--- src/rtl/k2_controller.sv ---
// k2_controller: fetch/execute sequencer for the K2 teaching CPU.
// Owns pc, the instruction register and the carry flag; register file and memories live outside.
module k2_controller #(
  parameter int              PC_W     = 4,
  parameter logic [PC_W-1:0] RESET_PC = '0
) (
  input  logic            clk,
  input  logic            rst_n,
  input  logic            run,
  output logic [PC_W-1:0] pc,
  input  logic [7:0]      inst,
  input  logic            carry_in,
  output logic            ra_we,
  output logic            rb_we,
  output logic            ro_we,
  output logic [1:0]      src_sel,
  output logic [2:0]      imm,
  output logic [2:0]      mem_addr,
  output logic            mem_we,
  output logic            mem_re,
  output logic [1:0]      state
);

  typedef enum logic [1:0] {
    FETCH = 2'd0,
    EXEC  = 2'd1,
    LOAD  = 2'd2
  } state_t;

  localparam logic [1:0] OP_ALU  = 2'b00;
  localparam logic [1:0] OP_JC   = 2'b01;
  localparam logic [1:0] OP_J    = 2'b10;

  localparam logic [1:0] DST_RA  = 2'b00;
  localparam logic [1:0] DST_RB  = 2'b01;
  localparam logic [1:0] DST_RO  = 2'b10;

  localparam logic [1:0] SRC_SUM = 2'd0;
  localparam logic [1:0] SRC_IMM = 2'd1;
  localparam logic [1:0] SRC_RA  = 2'd2;
  localparam logic [1:0] SRC_MEM = 2'd3;

  state_t          state_q, state_d;
  logic [PC_W-1:0] pc_q, pc_d;
  logic [PC_W-1:0] pc_inc, jump_tgt;
  logic [7:0]      ir_q, ir_d;
  logic            flag_q, flag_d;
  logic [1:0]      opcode, dest;

  assign opcode   = ir_q[7:6];
  assign dest     = ir_q[5:4];
  assign pc_inc   = pc_q + PC_W'(1);
  assign jump_tgt = PC_W'(ir_q[3:0]);

  assign pc       = pc_q;
  assign state    = state_q;
  assign imm      = ir_q[2:0];
  assign mem_addr = ir_q[2:0];

  always_ff @(posedge clk or negedge rst_n) begin
    if (!rst_n) begin
      state_q <= FETCH;
      pc_q    <= RESET_PC;
      ir_q    <= '0;
      flag_q  <= 1'b0;
    end else begin
      state_q <= state_d;
      pc_q    <= pc_d;
      ir_q    <= ir_d;
      flag_q  <= flag_d;
    end
  end

  // Strobes are decoded purely from the registered state and IR, so reset silences them at once.
  always_comb begin
    state_d = state_q;
    pc_d    = pc_q;
    ir_d    = ir_q;
    flag_d  = flag_q;
    ra_we   = 1'b0;
    rb_we   = 1'b0;
    ro_we   = 1'b0;
    mem_we  = 1'b0;
    mem_re  = 1'b0;
    src_sel = SRC_SUM;

    case (state_q)
      EXEC: begin
        pc_d    = pc_inc;
        state_d = FETCH;
        case (opcode)
          OP_ALU: begin
            if (ir_q[3]) begin
              src_sel = SRC_IMM;
            end else if (dest == DST_RO) begin
              src_sel = SRC_RA;
            end else begin
              src_sel = SRC_SUM;
            end
            ra_we = (dest == DST_RA);
            rb_we = (dest == DST_RB);
            ro_we = (dest == DST_RO);
            if (!ir_q[3] && !dest[1]) begin
              flag_d = carry_in;
            end
          end
          OP_JC: begin
            if (flag_q) begin
              pc_d   = jump_tgt;
              flag_d = 1'b0;
            end
          end
          OP_J: begin
            pc_d = jump_tgt;
          end
          // Memory class: IR[5] picks store versus two-cycle load.
          default: begin
            if (ir_q[5]) begin
              mem_we = 1'b1;
            end else begin
              mem_re  = 1'b1;
              pc_d    = pc_q;
              state_d = LOAD;
            end
          end
        endcase
      end

      LOAD: begin
        src_sel = SRC_MEM;
        ra_we   = !ir_q[4];
        rb_we   = ir_q[4];
        pc_d    = pc_inc;
        state_d = FETCH;
      end

      // FETCH, and the unused encoding which recovers into FETCH.
      default: begin
        if (run) begin
          ir_d    = inst;
          state_d = EXEC;
        end else begin
          state_d = FETCH;
        end
      end
    endcase
  end

endmodule

--- config.mk ---
export PLATFORM = ihp-sg13g2
export DESIGN_NAME = k2_controller
export DESIGN_NICKNAME = d
export VERILOG_FILES = /design/src/rtl/k2_controller.sv
export SDC_FILE = /design/constraint.sdc
export NUM_CORES = 1
export LEC_CHECK = 0
export BUFFER_PORTS_ARGS = -buffer_cell sg13g2_buf_2
export CAP_MARGIN = 40
export CORE_AREA = 18 18 81 84
export DETAILED_ROUTE_END_ITERATION = 10
export DIE_AREA = 0 0 99 102
export PLACE_DENSITY = 0.74
export SYNTH_ARGS = -nofsm -noshare
export SYNTH_HDL_FRONTEND = slang
export SYNTH_SLANG_ARGS = --single-unit
--- constraint.sdc ---
create_clock -name clk -period 0.8 [get_ports clk]
set_input_delay 0.04 -clock clk [delete_from_list [all_inputs] [get_ports clk]]
set_output_delay 0.04 -clock clk [all_outputs]
set_load 0.05 [all_outputs]
==> impl_metrics.env <==
export IMPL_min_path_type="primary input to flop"
export IMPL_num_rows=17
export IMPL_cp_common_cell="buf_8"
export IMPL_htreeDepth=2
export IMPL_fin_nets=157
export IMPL_netlist_area_um2=1460
export IMPL_drc=0
export IMPL_synth_nets=92
export IMPL_n_antenna_cell=0
export IMPL_reg2reg_to="pc[2]"
export IMPL_dpl_cell_area_um2=1890
export IMPL_pre_cts_ws_ns=-0.134
export IMPL_synthCells=80
export IMPL_crit_type="flop to output port"
export IMPL_clk_transition_reported_paths_ns=0.06
export IMPL_fin_util=0.556
export IMPL_insertion_delay_ns=0.19
export IMPL_drt_iter0_drc=50
export IMPL_post_drt_wl_per_cell_um=23.1
export IMPL_finalHoldViolations=0
export IMPL_first_global_vias=797
export IMPL_grt_setup_unrepaired="true"
export IMPL_min_to="ir_q[2]"
export IMPL_grt_pass1_wl_um=5130
export IMPL_fin_crit_ns=1.03
export IMPL_clock_sinks=15
export IMPL_cts_root_buf="buf_2"
export IMPL_synth_cell_types=24
export IMPL_yosysSeqAreaShare=0.502
export IMPL_final_max_slew_viol_count=0
export IMPL_ios=31
export IMPL_synth_top_area_frac=0.502
export IMPL_p_total_uw=2980
export IMPL_core_um2=4010
export IMPL_gp_congestion=0.552
export IMPL_crit_family="simple AND/OR/NAND/NOR gates"
export IMPL_critPathCaptureType="output port"
export IMPL_synth_top_area_cell="dfrbpq_1"
export IMPL_violations="setup timing"
export IMPL_yosys_top_cells_area="dfrbpq_1 (50%), mux2_1 (11%), nand3b_1 (4.3%)"
export IMPL_critPathMaxFanout=4
export IMPL_grt_max_degree=9
export IMPL_yosysMostFrequentCell="dfrbpq_1"
export IMPL_ys_flop_type="dfrbpq_1"
export IMPL_fin_crit_sh=1.29
export IMPL_pwr_density_cell_nw_per_um2=1340
export IMPL_vias=757
export IMPL_track_usage=0.0493
export IMPL_drtPass1Iterations=4
export IMPL_chipHeight_um=102
export IMPL_start_util=0.365
export IMPL_cp_start_kind="flop"
export IMPL_worst_clock_skew_ns=0.0102
export IMPL_min_delay_start="inst[2]"
export IMPL_port_buffers=30
export IMPL_ant_nets=0
export IMPL_hold_depth=2
export IMPL_setup_ws_ns=-0.228
export IMPL_die_x_um=99
export IMPL_drive_gt1_frac=0.473
export IMPL_max_vdd_ir_drop_mv=12.5
export IMPL_drt_total_wl_um=3380
export IMPL_maxCapViolations=0
export IMPL_r2r_start="state[0]"
export IMPL_antenna_found_initial=0
export IMPL_nWellTaps=0
export IMPL_ys_seq_elements=15
export IMPL_cp_slowest_cell="dfrbpq_2"
export IMPL_numCtsBuffers=5
export IMPL_avgSynthCellArea_um2=18.3
export IMPL_setup_violations=21
export IMPL_slew_headroom=0.936
export IMPL_power_leakage_uw=0.128
export IMPL_synth_common_cells="dfrbpq_1 (15), inv_1 (9), mux2_1 (9)"
export IMPL_dieArea_um2=10100
export IMPL_clockBufferDepth=2
export IMPL_outcome="finished with violations"
export IMPL_fmax_mhz=972
export IMPL_areaGrowthSynthToFinish_pct=52.2
export IMPL_cts_tree="done"
export IMPL_crit_path_max_incr_delay_ns=0.20
export IMPL_ys_warnings_count=1
export IMPL_dp_hpwl_um=2470
export IMPL_avgViaCountPerCell=5.18
export IMPL_worstPathCellList="nand2b_2 -> buf_8 -> nor3_2 -> a21oi_2 -> nor2b_2 -> buf_8"
export IMPL_required_ns=0.76
export IMPL_drv_fanout=0
export IMPL_path_buf_inv=2
export IMPL_grt_overflow=0
export IMPL_worst_pin_slew_ns=0.160
export IMPL_r2r_slack_ns=-0.19
export IMPL_worstRegToRegCells=6
export IMPL_critPathArrivalTime_ns=0.99
export IMPL_finalInstanceArea_um2=2230
per-stage QoR:
step / instances / setup TNS, ns / hold slack, ns
finish: 146 / -2.68 / 0.0371
detailed placement: 123 / -1.04 / 0.233
floorplan: 80 / -2.29 / 0.137
global route: 146 / -4.29 / 0.00319
CTS: 139 / -2.23 / 0.0234
global placement: 123 / -0.780 / 0.232
worst max path at each step:
stage / depth (start not counted) / to / slack, ns / startpoint
floorplan: 4 / src_sel[1] / -0.43 / state[0]
global placement: 4 / ir_q[7] / -0.09 / state[1]
detailed placement: 4 / pc[2] / -0.13 / ir_q[6]
CTS: 6 / ra_we / -0.20 / state[1]
global route: 6 / rb_we / -0.33 / state[1]
finish: 6 / rb_we / -0.23 / state[1]
cells in the final DEF, fill, tap and decap left out, types with 3 or more instances in the layout:
master,n
a21o_2,3
a22oi_1,3
buf_1,26
buf_2,36
buf_8,10
dfrbpq_1,11
dfrbpq_2,4
inv_1,9
mux2_1,9
nand3b_1,5
nor2b_2,3
o21ai_1,5
cells by family (layout without fill, tap and decap cells):
family | Yosys count | after routing | synth area share
and+or+nand+nor | 23 | 23 | 0.169
DFF | 15 | 15 | 0.502
buffers and inverters | 17 | 83 | 0.0892
AOI/OAI and AO/OA | 14 | 14 | 0.102
muxes | 11 | 11 | 0.139
registers in the layout (all words and copies together) (netlist names):
name	cells
flag_q	1
state	2
pc	4
ir_q	8
area by class of cell:
type	instances	area, um^2
Inverter	9	54.4
Clock buffer	7	59.9
Multi-Input combinational cell	48	659
Fill cell	229	1780
Clock inverter	1	5.44
Timing Repair Buffer	66	708
Sequential cell	15	742
where the power goes:
part / internal (uW) / total [uW] / switching [uW]
sequential: 1290 / 1380 / 92.9
clock: 155 / 340 / 184
combinational: 563 / 1260 / 697
per-layer routing:
layer / vias to the layer above / global-route usage / wire (um)
Metal4: 0 / 0 / 131
Metal2: 328 / 0.120 / 1870
Metal5: - / 0 / 0
Metal3: 19 / 0.0810 / 1380
Metal1: 410 / - / -
timing repair:
action	CTS	global route
gates resized for setup	21	8
endpoints found under the setup margin	19	21
hold endpoints to repair	0	1
hold buffers	0	1
pin swaps	10	8
setup buffers	8	6
No activity file was read; power rests on OpenSTA's default activity.
